File: src/rtl/obj_track_arb.sv
// Debounces N_CH sensor lines, locks onto one object (fixed-priority or round-robin pick) and rides out short drop-outs.
// Latency: 2 sync + DEB_CYCLES debounce + 1 FSM edge to lock; registered outputs, no backpressure (pulses are single-cycle).
module obj_track_arb #(
  parameter  int N_CH        = 3,
  parameter  int DEB_CYCLES  = 4,
  parameter  int HOLD_CYCLES = 8,
  localparam int ID_W        = ($clog2(N_CH) < 1) ? 1 : $clog2(N_CH)
) (
  input  logic            clk,
  input  logic            reset_n,
  input  logic            enable,
  input  logic            rr_mode,
  input  logic [N_CH-1:0] sensor_in,
  output logic [N_CH-1:0] det_stable,
  output logic            obj_valid,
  output logic [N_CH-1:0] obj_onehot,
  output logic [ID_W-1:0] obj_id,
  output logic            new_obj,
  output logic            lost_obj
);

  localparam int CW = $clog2(DEB_CYCLES + 1);
  localparam int HW = (HOLD_CYCLES < 1) ? 1 : $clog2(HOLD_CYCLES + 1);
  localparam logic [CW-1:0] DEB_LAST = CW'(DEB_CYCLES - 1);
  localparam logic [HW-1:0] HOLD_LD  = HW'(HOLD_CYCLES);

  typedef enum logic [1:0] {IDLE, TRACK, HOLD} state_t;

  logic [N_CH-1:0] sync1, sync2, det_q;
  logic [CW-1:0]   deb_cnt [N_CH];

  always_ff @(posedge clk or negedge reset_n) begin
    if (!reset_n) begin
      sync1 <= '0;
      sync2 <= '0;
      det_q <= '0;
      for (int i = 0; i < N_CH; i++) deb_cnt[i] <= '0;
    end else begin
      sync1 <= sensor_in;
      sync2 <= sync1;
      for (int i = 0; i < N_CH; i++) begin
        if (sync2[i] != det_q[i]) begin
          if (deb_cnt[i] == DEB_LAST) begin
            det_q[i]   <= ~det_q[i];
            deb_cnt[i] <= '0;
          end else begin
            deb_cnt[i] <= deb_cnt[i] + CW'(1);
          end
        end else begin
          deb_cnt[i] <= '0;
        end
      end
    end
  end

  state_t          state, state_n;
  logic [ID_W-1:0] cur_id, cur_n, last_id, last_n;
  logic [HW-1:0]   hold_cnt, hold_n;
  logic            valid_q, valid_n, new_q, new_n, lost_q, lost_n;
  logic [ID_W-1:0] id_q, id_n;
  logic [N_CH-1:0] onehot_q, onehot_n;
  logic [ID_W-1:0] win_fix, win_hi, winner;
  logic            found_hi;

  // Round-robin: lowest set index above last_id, else wrap to the lowest set index.
  always_comb begin
    win_fix  = '0;
    win_hi   = '0;
    found_hi = 1'b0;
    for (int i = N_CH - 1; i >= 0; i--) begin
      if (det_q[i]) win_fix = ID_W'(i);
      if (det_q[i] && (ID_W'(i) > last_id)) begin
        win_hi   = ID_W'(i);
        found_hi = 1'b1;
      end
    end
    winner = (rr_mode && found_hi) ? win_hi : win_fix;
  end

  always_comb begin
    state_n = state;
    cur_n   = cur_id;
    last_n  = last_id;
    hold_n  = hold_cnt;
    new_n   = 1'b0;
    lost_n  = 1'b0;
    case (state)
      IDLE: begin
        if (enable && (|det_q)) begin
          state_n = TRACK;
          cur_n   = winner;
          last_n  = winner;
          new_n   = 1'b1;
        end
      end
      TRACK: begin
        if (!enable) begin
          state_n = IDLE;
          lost_n  = 1'b1;
        end else if (!det_q[cur_id]) begin
          if (HOLD_CYCLES > 0) begin
            state_n = HOLD;
            hold_n  = HOLD_LD;
          end else begin
            state_n = IDLE;
            lost_n  = 1'b1;
          end
        end
      end
      HOLD: begin
        // Reassertion is checked before expiry so it wins a tie.
        if (!enable) begin
          state_n = IDLE;
          lost_n  = 1'b1;
        end else if (det_q[cur_id]) begin
          state_n = TRACK;
        end else if (hold_cnt <= HW'(1)) begin
          state_n = IDLE;
          lost_n  = 1'b1;
        end else begin
          hold_n = hold_cnt - HW'(1);
        end
      end
      default: state_n = IDLE;
    endcase
    valid_n  = (state_n != IDLE);
    id_n     = valid_n ? cur_n : '0;
    onehot_n = valid_n ? (N_CH'(1) << cur_n) : '0;
  end

  always_ff @(posedge clk or negedge reset_n) begin
    if (!reset_n) begin
      state    <= IDLE;
      cur_id   <= '0;
      last_id  <= ID_W'(N_CH - 1);
      hold_cnt <= '0;
      valid_q  <= 1'b0;
      id_q     <= '0;
      onehot_q <= '0;
      new_q    <= 1'b0;
      lost_q   <= 1'b0;
    end else begin
      state    <= state_n;
      cur_id   <= cur_n;
      last_id  <= last_n;
      hold_cnt <= hold_n;
      valid_q  <= valid_n;
      id_q     <= id_n;
      onehot_q <= onehot_n;
      new_q    <= new_n;
      lost_q   <= lost_n;
    end
  end

  assign det_stable = det_q;
  assign obj_valid  = valid_q;
  assign obj_id     = id_q;
  assign obj_onehot = onehot_q;
  assign new_obj    = new_q;
  assign lost_obj   = lost_q;

endmodule

File: config.mk
export PLATFORM = ihp-sg13g2
export DESIGN_NAME = obj_track_arb
export DESIGN_NICKNAME = d
export VERILOG_FILES = /design/src/rtl/obj_track_arb.sv
export SDC_FILE = /design/constraint.sdc
export NUM_CORES = 1
export LEC_CHECK = 0
export CAP_MARGIN = 5
export CELL_PAD_IN_SITES_DETAIL_PLACEMENT = 1
export CELL_PAD_IN_SITES_GLOBAL_PLACEMENT = 1
export CORE_AREA = 22 22 91 111
export CTS_BUF_LIST = sg13g2_buf_2 sg13g2_buf_4 sg13g2_buf_8
export DETAILED_ROUTE_END_ITERATION = 10
export DIE_AREA = 0 0 113 133
export DONT_BUFFER_PORTS = 1
export HOLD_SLACK_MARGIN = 0.06
export PLACE_DENSITY = 0.85
export SYNTH_ARGS = -nofsm -noshare
export SYNTH_HDL_FRONTEND = slang
export SYNTH_SLANG_ARGS = --single-unit
export TNS_END_PERCENT = 30
File: constraint.sdc
create_clock -name clk -period 1.3 [get_ports clk]
set_clock_uncertainty 0.15 [all_clocks]
set_input_delay 0.26 -clock clk [delete_from_list [all_inputs] [get_ports clk]]
set_output_delay 0.26 -clock clk [all_outputs]
set_load 0.01 [all_outputs]
# --- Yosys cells after proc, flatten, opt, wreduce, memory -nomap -nowiden ---
# Index checks and enable logic that the tools add are counted.
word_totals:
  output_inout_bits: 11
  in_bits: 7
  reg_bits: 36
  wordCells: 95
classes:
  n_shift: 1
  n_mux: 40
  bitwise: 3
  n_lt_le_gt_ge: 4
  n_reduce_logical: 13
  add_sub_neg: 4
  n_eq_ne: 13
op_table:
  columns: ["op", "count"]
  rows:
  - ["2-bit two-way mux", 15]
  - ["3-bit two-way mux", 7]
  - ["4-bit two-way mux", 5]
  - ["2-bit != test (second input constant)", 5]
  - ["3-bit by 1-bit adder with 3-bit output (second input constant)", 3]
  - ["3-bit by 2-bit equality test with 1-bit output (second input constant)", 3]
  - ["1-bit two-way mux", 9]
  - ["4-bit case mux with 2 select lines", 1]
  - ["2-bit AND reduction", 4]
  - ["2-bit case mux with 3 select lines", 1]
  - ["6-bit AND reduction", 1]
  - ["4-bit by 1-bit less-or-equal comparator with 1-bit output (second input constant)", 1]
  - ["1-bit logical AND", 4]
  - ["2-bit nonzero test", 2]
  - ["4-bit by 1-bit subtractor with 4-bit output (second input constant)", 1]
  - ["2-bit by 3-bit < comparator with 1-bit output (second input constant)", 1]
  - ["1-bit != test", 3]
  - ["1-bit NOT", 3]
  - ["3-bit OR reduction", 1]
  - ["1-bit by 2-bit << shifter with 3-bit output (first input constant)", 1]
  - ["1-bit binary-select mux with 2-bit select", 1]
  - ["2-bit by 1-bit equality test with 1-bit output (second input constant)", 1]
  - ["2-bit equality test (second input constant)", 1]
  - ["1-bit by 2-bit greater-than comparator with 1-bit output (first input constant)", 1]
  - ["other kinds (3)", 3]

# --- Depth between registers and ports, before layout ---
# Gate-level depths: netlist of run 1.
depth:
  ltp_word: 10
  depth_mapped: 8
  ltp_nobuf: 7

# --- Worst setup path before layout of run 1 ---
# No wires, ideal clock.
synth_path:
  path_kind: "flip-flop to flip-flop"
  start: "register det_q[0] (netlist: det_stable[0])"
  end: "register hold_cnt[2]"
  arrival_ns: 0.934
  period_less_slack_ns: 1.212
  path_slack_ns: 0.088
  setup_time_ns: 0.127
  path_buffers: 1
  required_time_ns: 1.023
  path_stages_with_launch: 7
  cell_sequence: "dfrbpq_1 -> mux2_1 -> a22oi_1 -> nand3_1 -> buf_4 -> or4_1 -> o21ai_1"
synth_via:
  elab_chain_cells: 4
  word_cells_on_any_way: 5
  cone_classes: "eq/ne (2); mux (2); reduce/logical (1)"
synth_lines:
  columns: ["item", "line", "text"]
  rows:
  - ["start, declared", "29", "logic [N_CH-1:0] sync1, sync2, det_q;"]
  - ["start signal, assigned by index", "44", "det_q[i] <= ~det_q[i];"]
  - ["1-bit binary-select mux with 2-bit select (*)", "100, 115", null]
  - ["1-bit two-way mux (implied by the code) (*)", "100, 115", null]
  - ["2-bit != test (no line)", null, null]
  - ["6-bit AND reduction (no line) (*)", null, null]
  - ["end signal, assigned", "146", "hold_cnt <= hold_n;"]
  - ["end, declared", "58", "logic [HW-1:0] hold_cnt, hold_n;"]
# Mark *: on every way between the ends. The rest lies on a longest branch, timed or not. The select of a mux whose other input is x is not followed.
# A chain may end at the register's enable or synchronous reset.

# --- Final worst setup path of run 1 ---
layout_path:
  start: "register state[0]"
  end: "register state[0]"
layout_via:
  elab_chain_cells: 4
  word_cells_on_any_way: 10
  cone_classes: "eq/ne (2); mux (7); reduce/logical (1)"
layout_lines:
  columns: ["item", "line", "text"]
  rows:
  - ["start, declared", "56", "state_t state, state_n;"]
  - ["start signal, assigned", "143", "state <= state_n;"]
  - ["2-bit two-way mux", "117", "end else if (hold_cnt <= HW'(1)) begin"]
  - ["2-bit two-way mux", "115", "end else if (det_q[cur_id]) begin"]
  - ["2-bit two-way mux", "112", "if (!enable) begin"]
  - ["2-bit case mux with 3 select lines (*)", "87", "case (state)"]
  - ["via state_n[0]", "56", null]
# The timed path passes the listed nets; every way through them passes the cells marked *.

==> results of run 1 <==
==> flip-flops by register name (all words and copies together), names as in the netlist <==
signal      flops
obj_valid       1
deb_cnt         9
sync2           3
state           2
new_obj         1
det_stable      3
hold_cnt        4
last_id         2
obj_id          2
cur_id          2
lost_obj        1
sync1           3
obj_onehot      3
==> area by class of cell <==
type,instances,area share (%)
inverters,8,1.49
clock inverters,4,0.717
repair buffers,23,9.62
flip-flops and latches,36,58.2
multi-input cells,79,25.6
clock buffers,9,4.30
==> per-stage QoR <==
step	util (%)	hold WS, ns
floorplan	-	0.0336
global placement	43.9	0.0350
detailed placement	43.9	0.0357
CTS	49.2	0.00194
global route	50.9	0.0731
finish	50.9	0.0888
==> cell families after synthesis <==
kind of cell / after synthesis / synth area share, %
flip-flops: 36 / 67.8
buffers and inverters: 10 / 2.65
AND/OR/NAND/NOR: 49 / 16.1
XOR/XNOR: 6 / 3.35
AO/OA/AOI/OAI: 20 / 7.32
multiplexers: 4 / 2.79
==> layer usage <==
metal	vias up	GRT usage, %
Metal5	-	0
Metal2	463	11.7
Metal1	509	-
Metal3	27	5.81
Metal4	0	0
==> synth_stat cells <==
master,count
or4_1,1
buf_2,1
a22oi_1,1
and3_1,3
o21ai_1,12
nor2b_1,4
a21oi_1,5
nor3_1,5
dfrbpq_1,36
buf_4,1
nor2_1,17
and2_1,1
nand3_1,2
inv_1,7
or2_1,1
nand2_1,10
nand3b_1,1
nand2b_1,3
or3_1,1
a21o_1,2
inv_2,1
mux2_1,4
xnor2_1,6
==> power breakdown <==
| part | switching [mW] | total [mW] | internal (mW) |
|---|---|---|---|
| sequential | 0.182 | 2.13 | 1.95 |
| clock | 0.252 | 0.515 | 0.263 |
| combinational | 0.365 | 0.702 | 0.336 |
==> what timing repair did <==
action                                  4_1_cts  5_1_grt
endpoints found under the setup margin        5       10
setup buffers                                 2        5
hold endpoints to repair                     45       36
pin swaps                                     2        3
gates resized for setup                       0        6
hold buffers                                  9        1
==> worst paths after layout <==
check / start / to / slack [ns] / cells after the start
max: state[0] / state[0] / 0.05 / 4
min: enable / obj_valid / 0.09 / 3
max in group asynchronous: reset_n / hold_cnt[2] / 0.87 / 1
max reg2reg: state[0] / state[0] / 0.05 / 4
min reg2reg: deb_cnt[8] / deb_cnt[8] / 0.12 / 2
min in group asynchronous: reset_n / obj_onehot[0] / 0.10 / 1
==> worst register-to-register path, stage delays in order, from the launching register on <==
cell	delay, ns
dfrbpq_1	0.24
nor2b_1	0.17
o21ai_1	0.10
dlygate4sd3_1	0.40
o21ai_1	0.07
==> flow_metrics.tcl, run 1 <==
set metrics [dict create \
    wl_metal4_um 129 \
    avgViaCountPerCell 6.28 \
    syn_area_sq_um 2600 \
    clkLatencyLatePin_ns 0.22 \
    synth_cell_types 23 \
    grt_pass1_vias 1007 \
    multi_input_area_sq_um 778 \
    fill_cells 389 \
    yosys_warnings 1 \
    place_area_sq_um 2620 \
    grt_start_max_net_pins 37 \
    critical_path.top_delay_family "buffers and inverters" \
    highest_layer "Metal4" \
    place.gp.congestion 0.474 \
    regArea_sq_um 1770 \
    portBuffers 0 \
    slew_headroom_pct 91.7 \
    syn_inst 125 \
    area_growth_pct 16.7 \
    cts_tree "done" \
    power.density_nw_per_um2 1100 \
    die_h_um 133 \
    slew_viol_final 0 \
    globalRoute.totalOverflow 0 \
    die_w_um 113 \
    endpoint_kind "flip-flop" \
    maxCapViolCount 0 \
    cpPeakStageDelay_ns 0.40 \
    drt-initial-drc-count 79 \
    cp_cell_sequence "nor2b_1, o21ai_1, dlygate4sd3_1, o21ai_1" \
    outcome "finished with violations" \
    layout-drive-gt1-share_pct 11.3 \
    io_pins 18 \
    start_util_pct 43.6 \
    rows 23 \
    die_area_sq_um 15000 \
    worstPathArrival_ns 1.20 \
    setup_viol_count_final 0 \
    ant_nets 0 \
    taps 0 \
    wire_per_inst_um 27.4 \
    place_hpwl_um 2940 \
    report.power.total_mw 3.35 \
    routed-via-count 999 \
    ys_ff_latch 36 \
    final_nets 164 \
    required_ns 1.24 \
    period_share_pct 96.5 \
    path_class "reg2reg" \
    placed_cells 129 \
    drv_fanout 1 \
    seq_area_frac_synth_pct 67.8 \
    rsz0062_at_grt "yes" \
    fmax_mhz 797 \
    layout_common_cells "dfrbpq_1 (34), nor2_1 (17), o21ai_1 (12)" \
    cts.clk_slew.worst_paths_ns 0.04 \
    layout_setup_ws_ns 0.0451 \
    worst_slew_pin_slew_ns 0.208 \
    peakVddDrop_uv 7040 \
    hp-class "in2reg" \
    violations "fanout limit" \
    dp_worst_setup_slack_ns -0.0328 \
    start_kind "flip-flop" \
    wl_um 4360 \
    final_common_cell "dfrbpq_1" \
    synth_nets 132 \
    fin_setup_tns_ns 0 \
    final_cell_count_no_fill 159 \
    clk_path_buf_depth 2 \
    hold_viol_final 0 \
    wl_metal3_um 1580 \
    wl_metal2_um 2640 \
    grt_util_all_layers_pct 4.19 \
    avgSynthCellArea_sq_um 20.8 \
    synth.top_cell.area_share_pct 67.8 \
    core_sq_um 5970 \
    yosysTopAreaCell "dfrbpq_1" \
    cts_buffers 9 \
    firstDrtPassIters 4 \
    fin_area_sq_um 3040 \
    critPathSlowestCell "dlygate4sd3_1" \
    cts.sinks 36 \
    fin_crit_ns 1.25 \
    path_max_fanout 5 \
    htreeDepth 3 \
    cp_num_buf_inv 1 \
    path_common_cell "o21ai_1" \
    cts-root-buf "buf_4" \
    n_antenna_cell 0 \
    antenna_found_initial 0 \
    grt_pass1_wl_um 6640 \
    power_leakage_nw 182 \
    drc 0 \
    synth.top_cells.by_area "dfrbpq_1 (68%), nor2_1 (4.7%), o21ai_1 (4.2%)" \
]
Power figures use the tool's default switching activity.
==> run 2, diff against run 1 <==
- ABC_AREA: default -> 1
- CORE_AREA: 22 22 91 111 -> 22 22 93 113
- DIE_AREA: 0 0 113 133 -> 0 0 115 135
- PLACE_DENSITY: 0.85 -> 0.86
==> flow_metrics.tcl, run 2 <==
set metrics [dict create \
    top_regs "deb_cnt: 9 flops, hold_cnt: 4 flops" \
    htreeDepth 3 \
    rr_worst_depth 8 \
    grt_start_max_net_pins 37 \
    io_pins 18 \
    cts_setup_buffers 0 \
    seq_area_frac_synth_pct 64.1 \
    wl_metal2_um 2550 \
    syn_area_sq_um 2750 \
    grt_pass1_vias 1036 \
    synth_compound_area_share_pct 4.68 \
    synth_comb_area_leader "simple AND/OR/NAND/NOR gates" \
    clkLatencyLatePin_ns 0.22 \
    rr_endpoint "obj_onehot[0]" \
    multi_input_area_sq_um 833 \
    start_kind "flip-flop" \
    maxCapViolCount 0 \
    fin_setup_tns_ns 0 \
    area_growth_pct 13.0 \
    wire_per_inst_um 23.6 \
    wl_metal3_um 1570 \
    endpoint "obj_onehot[0]" \
    globalRoute.totalOverflow 0 \
    drc 0 \
    synth_nets 157 \
    yosys.area_share.simple_pct 21.9 \
    avgViaCountPerCell 5.80 \
    n_antenna_cell 0 \
    clk_path_buf_depth 2 \
    placed_cells 154 \
    place.gp.congestion 0.479 \
    rsz0062_at_grt "no" \
    die_area_sq_um 15500 \
    syn_inst 150 \
    regArea_sq_um 1760 \
    grt_util_all_layers_pct 4.06 \
    power.density_nw_per_um2 1120 \
    post-synth-top-count-cell "dfrbpq_1" \
    worstPathArrival_ns 1.07 \
    cts.clk_slew.worst_paths_ns 0.04 \
    critPathSlowestCell "dfrbpq_1" \
    largest_register "deb_cnt" \
    firstDrtPassIters 4 \
    cts-root-buf "buf_4" \
    cts_buffers 9 \
    avgSynthCellArea_sq_um 18.3 \
    die_h_um 135 \
    routed-via-count 1020 \
    synth.top_cell.area_share_pct 64.1 \
    largest_reg_flops 9 \
    path_depth 8 \
    path_max_fanout 6 \
    cp_cell_sequence "inv_2, nand2b_1, nor2_2, nor2_2, buf_1, nand2_1, nand2b_2, nor3_2" \
    slew_viol_final 0 \
    dominantRegCellSynth "dfrbpq_1" \
    endpoint_kind "flip-flop" \
    cts_tree "done" \
    ant_nets 0 \
    layout_common_cells "dfrbpq_1 (36), inv_1 (27), nand2_1 (24)" \
    yosys_warnings 1 \
    violations "fanout limit" \
    synth.top_cells.by_area "dfrbpq_1 (64%), nand2_1 (6.3%), inv_1 (4.6%)" \
    startpoint "det_stable[1]" \
    wl_metal4_um 38 \
    drv_fanout 1 \
    fill_cells 409 \
    antenna_found_initial 0 \
    period_share_pct 87.2 \
    peakVddDrop_uv 7240 \
    rows 23 \
    report.power.total_mw 3.47 \
    timing.rr.start "det_stable[1]" \
    taps 0 \
    hp-class "in2reg" \
    slew_headroom_pct 94.1 \
    wl_um 4160 \
    final_util_pct 50.7 \
    final_cell_count_no_fill 176 \
    fin_crit_ns 1.13 \
    place_hpwl_um 3050 \
    path_common_cell "nor2_2" \
    cp_num_buf_inv 2 \
    cts.sinks 36 \
    highest_layer "Metal4" \
    synth_commonest_cells "dfrbpq_1 (36), nand2_1 (24), inv_1 (23)" \
    worst_slew_pin_slew_ns 0.149 \
    synth_cell_types 21 \
    final_common_cell "dfrbpq_1" \
    yosysTopAreaCell "dfrbpq_1" \
    drt-initial-drc-count 56 \
    holdBufCountCts 7 \
    critical_path.top_delay_family "simple AND/OR/NAND/NOR gates" \
    outcome "finished with violations" \
    path_class "reg2reg" \
    required_ns 1.24 \
    reg2reg_slack_ns 0.17 \
    hold_viol_final 0 \
    start_util_pct 44.8 \
    grt_pass1_wl_um 6560 \
    fmax_mhz 882 \
    cpPeakStageDelay_ns 0.22 \
    layout-drive-gt1-share_pct 16.5 \
    ys_ff_latch 36 \
    synthMuxAreaShare_pct 0 \
    synth_xor_area_share_pct 3.69 \
    power_leakage_nw 186 \
    ctsResizeCount 0 \
    portBuffers 0 \
    timing.hold.ws_ns 0.0888 \
    setup_viol_count_final 0 \
    final_nets 181 \
    core_sq_um 6130 \
    die_w_um 115 \
]
[run 2: cell count changes in the layout (fill, tap and decap cells not counted), moves of 3 or more]
cell     previous run  this run
xnor2_1             6         3
inv_1              11        27
mux2_1              4         0
and3_1              3         0
xor2_1              0         4
buf_1              10         4
nor2_1             17        13
nor3_2              0         3
nand2_1            10        24
nand2_2             0         4
buf_2               3         0
o21ai_1            12         8
nor2_2              0         4
[run 2: report_power, final]
group	internal, mW	switching [mW]	total (mW)
Sequential	1.97	0.157	2.13
Clock	0.263	0.251	0.514
Combinational	0.325	0.507	0.833
[run 2: final cells by class]
cell class | instances | area share [%]
multi-input combinational | 88 | 26.8
clock buffer | 9 | 4.20
clock inverter | 4 | 0.701
timing repair buffer | 13 | 6.60
sequential | 36 | 56.7
inverter | 26 | 4.96
[run 2: metrics by stage]
stage / instance area (sq um) / worst slack, ns
2_1_floorplan: 2750 / 0.219
3_3_place_gp: 2780 / 0.166
3_5_place_dp: 2780 / 0.165
4_1_cts: 3050 / 0.155
5_1_grt: 3110 / 0.0795
6_report: 3110 / 0.167
[run 2: metal layers]
| metal | vias to the layer above | track usage (%) |
|---|---|---|
| Metal1 | 544 | - |
| Metal2 | 466 | 11.5 |
| Metal3 | 10 | 5.49 |
| Metal4 | 0 | 0 |
| Metal5 | - | 0 |
[run 2: worst reg2reg max path: stages, from the launching register on]
cell	delay, ns
dfrbpq_1	0.22
inv_2	0.04
nand2b_1	0.08
nor2_2	0.07
nor2_2	0.08
buf_1	0.11
nand2_1	0.07
nand2b_2	0.09
nor3_2	0.11
[run 2: kinds of logic (layout without fill, tap and decap cells)]
kind of cell,count (synthesis),count (layout)
flops,36,36
compound gates,13,13
xor+xnor,7,7
buf+inv,26,52
simple gates,68,68
[run 2: how the worst min path moves through the flow]
stage               startpoint           to  slack, ns  cells past startpoint
floorplan             sync1[0]     sync2[0]       0.03                      0
global placement      sync1[0]     sync2[0]       0.04                      0
detailed placement    sync1[1]     sync2[1]       0.04                      0
CTS                    reset_n  hold_cnt[1]      -0.01                      0
global route            enable     state[0]       0.09                      4
finish                  enable     state[0]       0.09                      4
==> run 3, diff against run 2 <==
- BUFFER_PORTS_ARGS: default -> -buffer_cell sg13g2_buf_2
- CORE_AREA: 22 22 93 113 -> 22 22 95 116
- DIE_AREA: 0 0 115 135 -> 0 0 117 138
- DONT_BUFFER_PORTS: 1 -> default
- GPL_TIMING_DRIVEN: default -> 0
==> flow_metrics.tcl, run 3 (synthesis results as in run 2) <==
set metrics [dict create \
    path_common_cell "nor2_2" \
    maxCapViolCount 0 \
    drt-initial-drc-count 50 \
    fin_area_sq_um 3210 \
    grt_pass1_wl_um 7330 \
    cp_num_buf_inv 3 \
    setup_viol_count_final 0 \
    peakVddDrop_uv 13000 \
    globalRoute.totalOverflow 0 \
    reg2reg_slack_ns 0.11 \
    hold_viol_final 0 \
    grt_util_all_layers_pct 4.22 \
    routed-via-count 1035 \
    worst_slew_pin_slew_ns 0.231 \
    slew_viol_final 0 \
    clk_path_buf_depth 2 \
    placed_cells 174 \
    final_cell_count_no_fill 193 \
    place.gp.congestion 0.508 \
    die_area_sq_um 16100 \
    report.power.total_mw 3.54 \
    endpoint_kind "flip-flop" \
    fin_crit_ns 1.19 \
    fill_cells 441 \
    layout_setup_ws_ns 0.114 \
    cpPeakStageDelay_ns 0.23 \
    path_class "reg2reg" \
    largest_register "deb_cnt" \
    required_ns 1.24 \
    clkLatencyLatePin_ns 0.22 \
    drc 0 \
    dp_worst_setup_slack_ns -0.0224 \
    cts-root-buf "buf_4" \
    hp-class "in2reg" \
    htreeDepth 3 \
    drv_fanout 0 \
    n_antenna_cell 0 \
    fin_setup_tns_ns 0 \
    timing.hold.ws_ns 0.105 \
    rows 24 \
    power_leakage_nw 208 \
    portBuffers 17 \
    path_max_fanout 8 \
    slew_headroom_pct 90.8 \
    rsz0062_at_grt "no" \
    taps 0 \
    cts_setup_buffers 0 \
    wl_um 4460 \
    final_nets 198 \
    worstPathArrival_ns 1.13 \
    avgViaCountPerCell 5.36 \
    outcome "finished clean" \
    cts_buffers 9 \
    cts.sinks 36 \
    cts_tree "done" \
    die_w_um 117 \
    start_kind "flip-flop" \
    die_h_um 138 \
    period_share_pct 91.2 \
    ant_nets 0 \
    final_util_pct 48.8 \
    cts.clk_slew.worst_paths_ns 0.04 \
    core_sq_um 6580 \
    critical_path.top_delay_family "simple AND/OR/NAND/NOR gates" \
    firstDrtPassIters 3 \
    layout_common_cells "dfrbpq_1 (34), inv_1 (27), nand2_1 (24)" \
    cp_cell_sequence "inv_2, nand2b_1, nor2_2, nor2_2, buf_2, inv_1, nand2_2, nor2b_2, nor3_1" \
    fmax_mhz 843 \
    critPathSlowestCell "dfrbpq_2" \
    layout-drive-gt1-share_pct 24.9 \
    final_common_cell "dfrbpq_1" \
    largest_reg_flops 9 \
    grt_pass1_vias 1140 \
    power.density_nw_per_um2 1100 \
    start_util_pct 41.8 \
    antenna_found_initial 0 \
    place_area_sq_um 2960 \
    place_hpwl_um 3520 \
    top_regs "deb_cnt: 9 flops, hold_cnt: 4 flops" \
    io_pins 18 \
    grt_start_max_net_pins 9 \
    wire_per_inst_um 23.1 \
    area_growth_pct 16.8 \
]
==> run 3: cell types whose count changed in the layout (fill, tap and decap cells not counted) <==
cell,before,now
buf_16,1,0
buf_2,0,18
buf_1,4,6
dfrbpq_2,0,2
dlygate4sd3_1,8,6
dfrbpq_1,36,34
==> run 3: path summary, 6_finish.rpt <==
path / start / to / depth (start not counted)
max in group asynchronous: reset_n / obj_id[0] / 4
setup / recovery: det_stable[1] / obj_onehot[1] / 9
hold reg to reg: deb_cnt[6] / deb_cnt[6] / 1
min in group asynchronous: reset_n / obj_onehot[2] / 2
setup reg to reg: det_stable[1] / obj_onehot[1] / 9
hold / removal: enable / new_obj / 3
==> run 3: worst register-to-register path: cells and delay by family, from the launching register on <==
family / cells / stage delay, ns
simple gates: 6 / 0.47
buf+inv: 3 / 0.22
flops: 1 / 0.23
==> run 3: power breakdown <==
part / total, mW / switching (mW) / internal, mW
clock network: 0.507 / 0.245 / 0.262
registers: 2.13 / 0.155 / 1.97
logic: 0.908 / 0.534 / 0.373
==> run 3: metal layers <==
layer | global-route usage [%] | wire, um | up-vias | part of all wire (%)
Metal1 | - | - | 580 | -
Metal2 | 11.6 | 2720 | 451 | 61
Metal3 | 6.01 | 1720 | 4 | 39
Metal4 | 0 | 21 | 0 | 0.47
Metal5 | 0 | 0 | - | 0
==> run 3: timing repair <==
item                                   CTS  global route
resized for setup                        1             2
setup endpoints to repair                1             6
endpoints found under the hold margin    6             0
hold buffers                             6             0
==> run 3: layout make-up <==
class                           count  area, sq um  area share, %
Multi-Input combinational cell     88          833           25.9
Clock inverter                      4         21.8          0.678
Timing Repair Buffer               30          305           9.49
Sequential cell                    36         1770           55.0
Clock buffer                        9          131           4.07
Inverter                           26          154           4.80
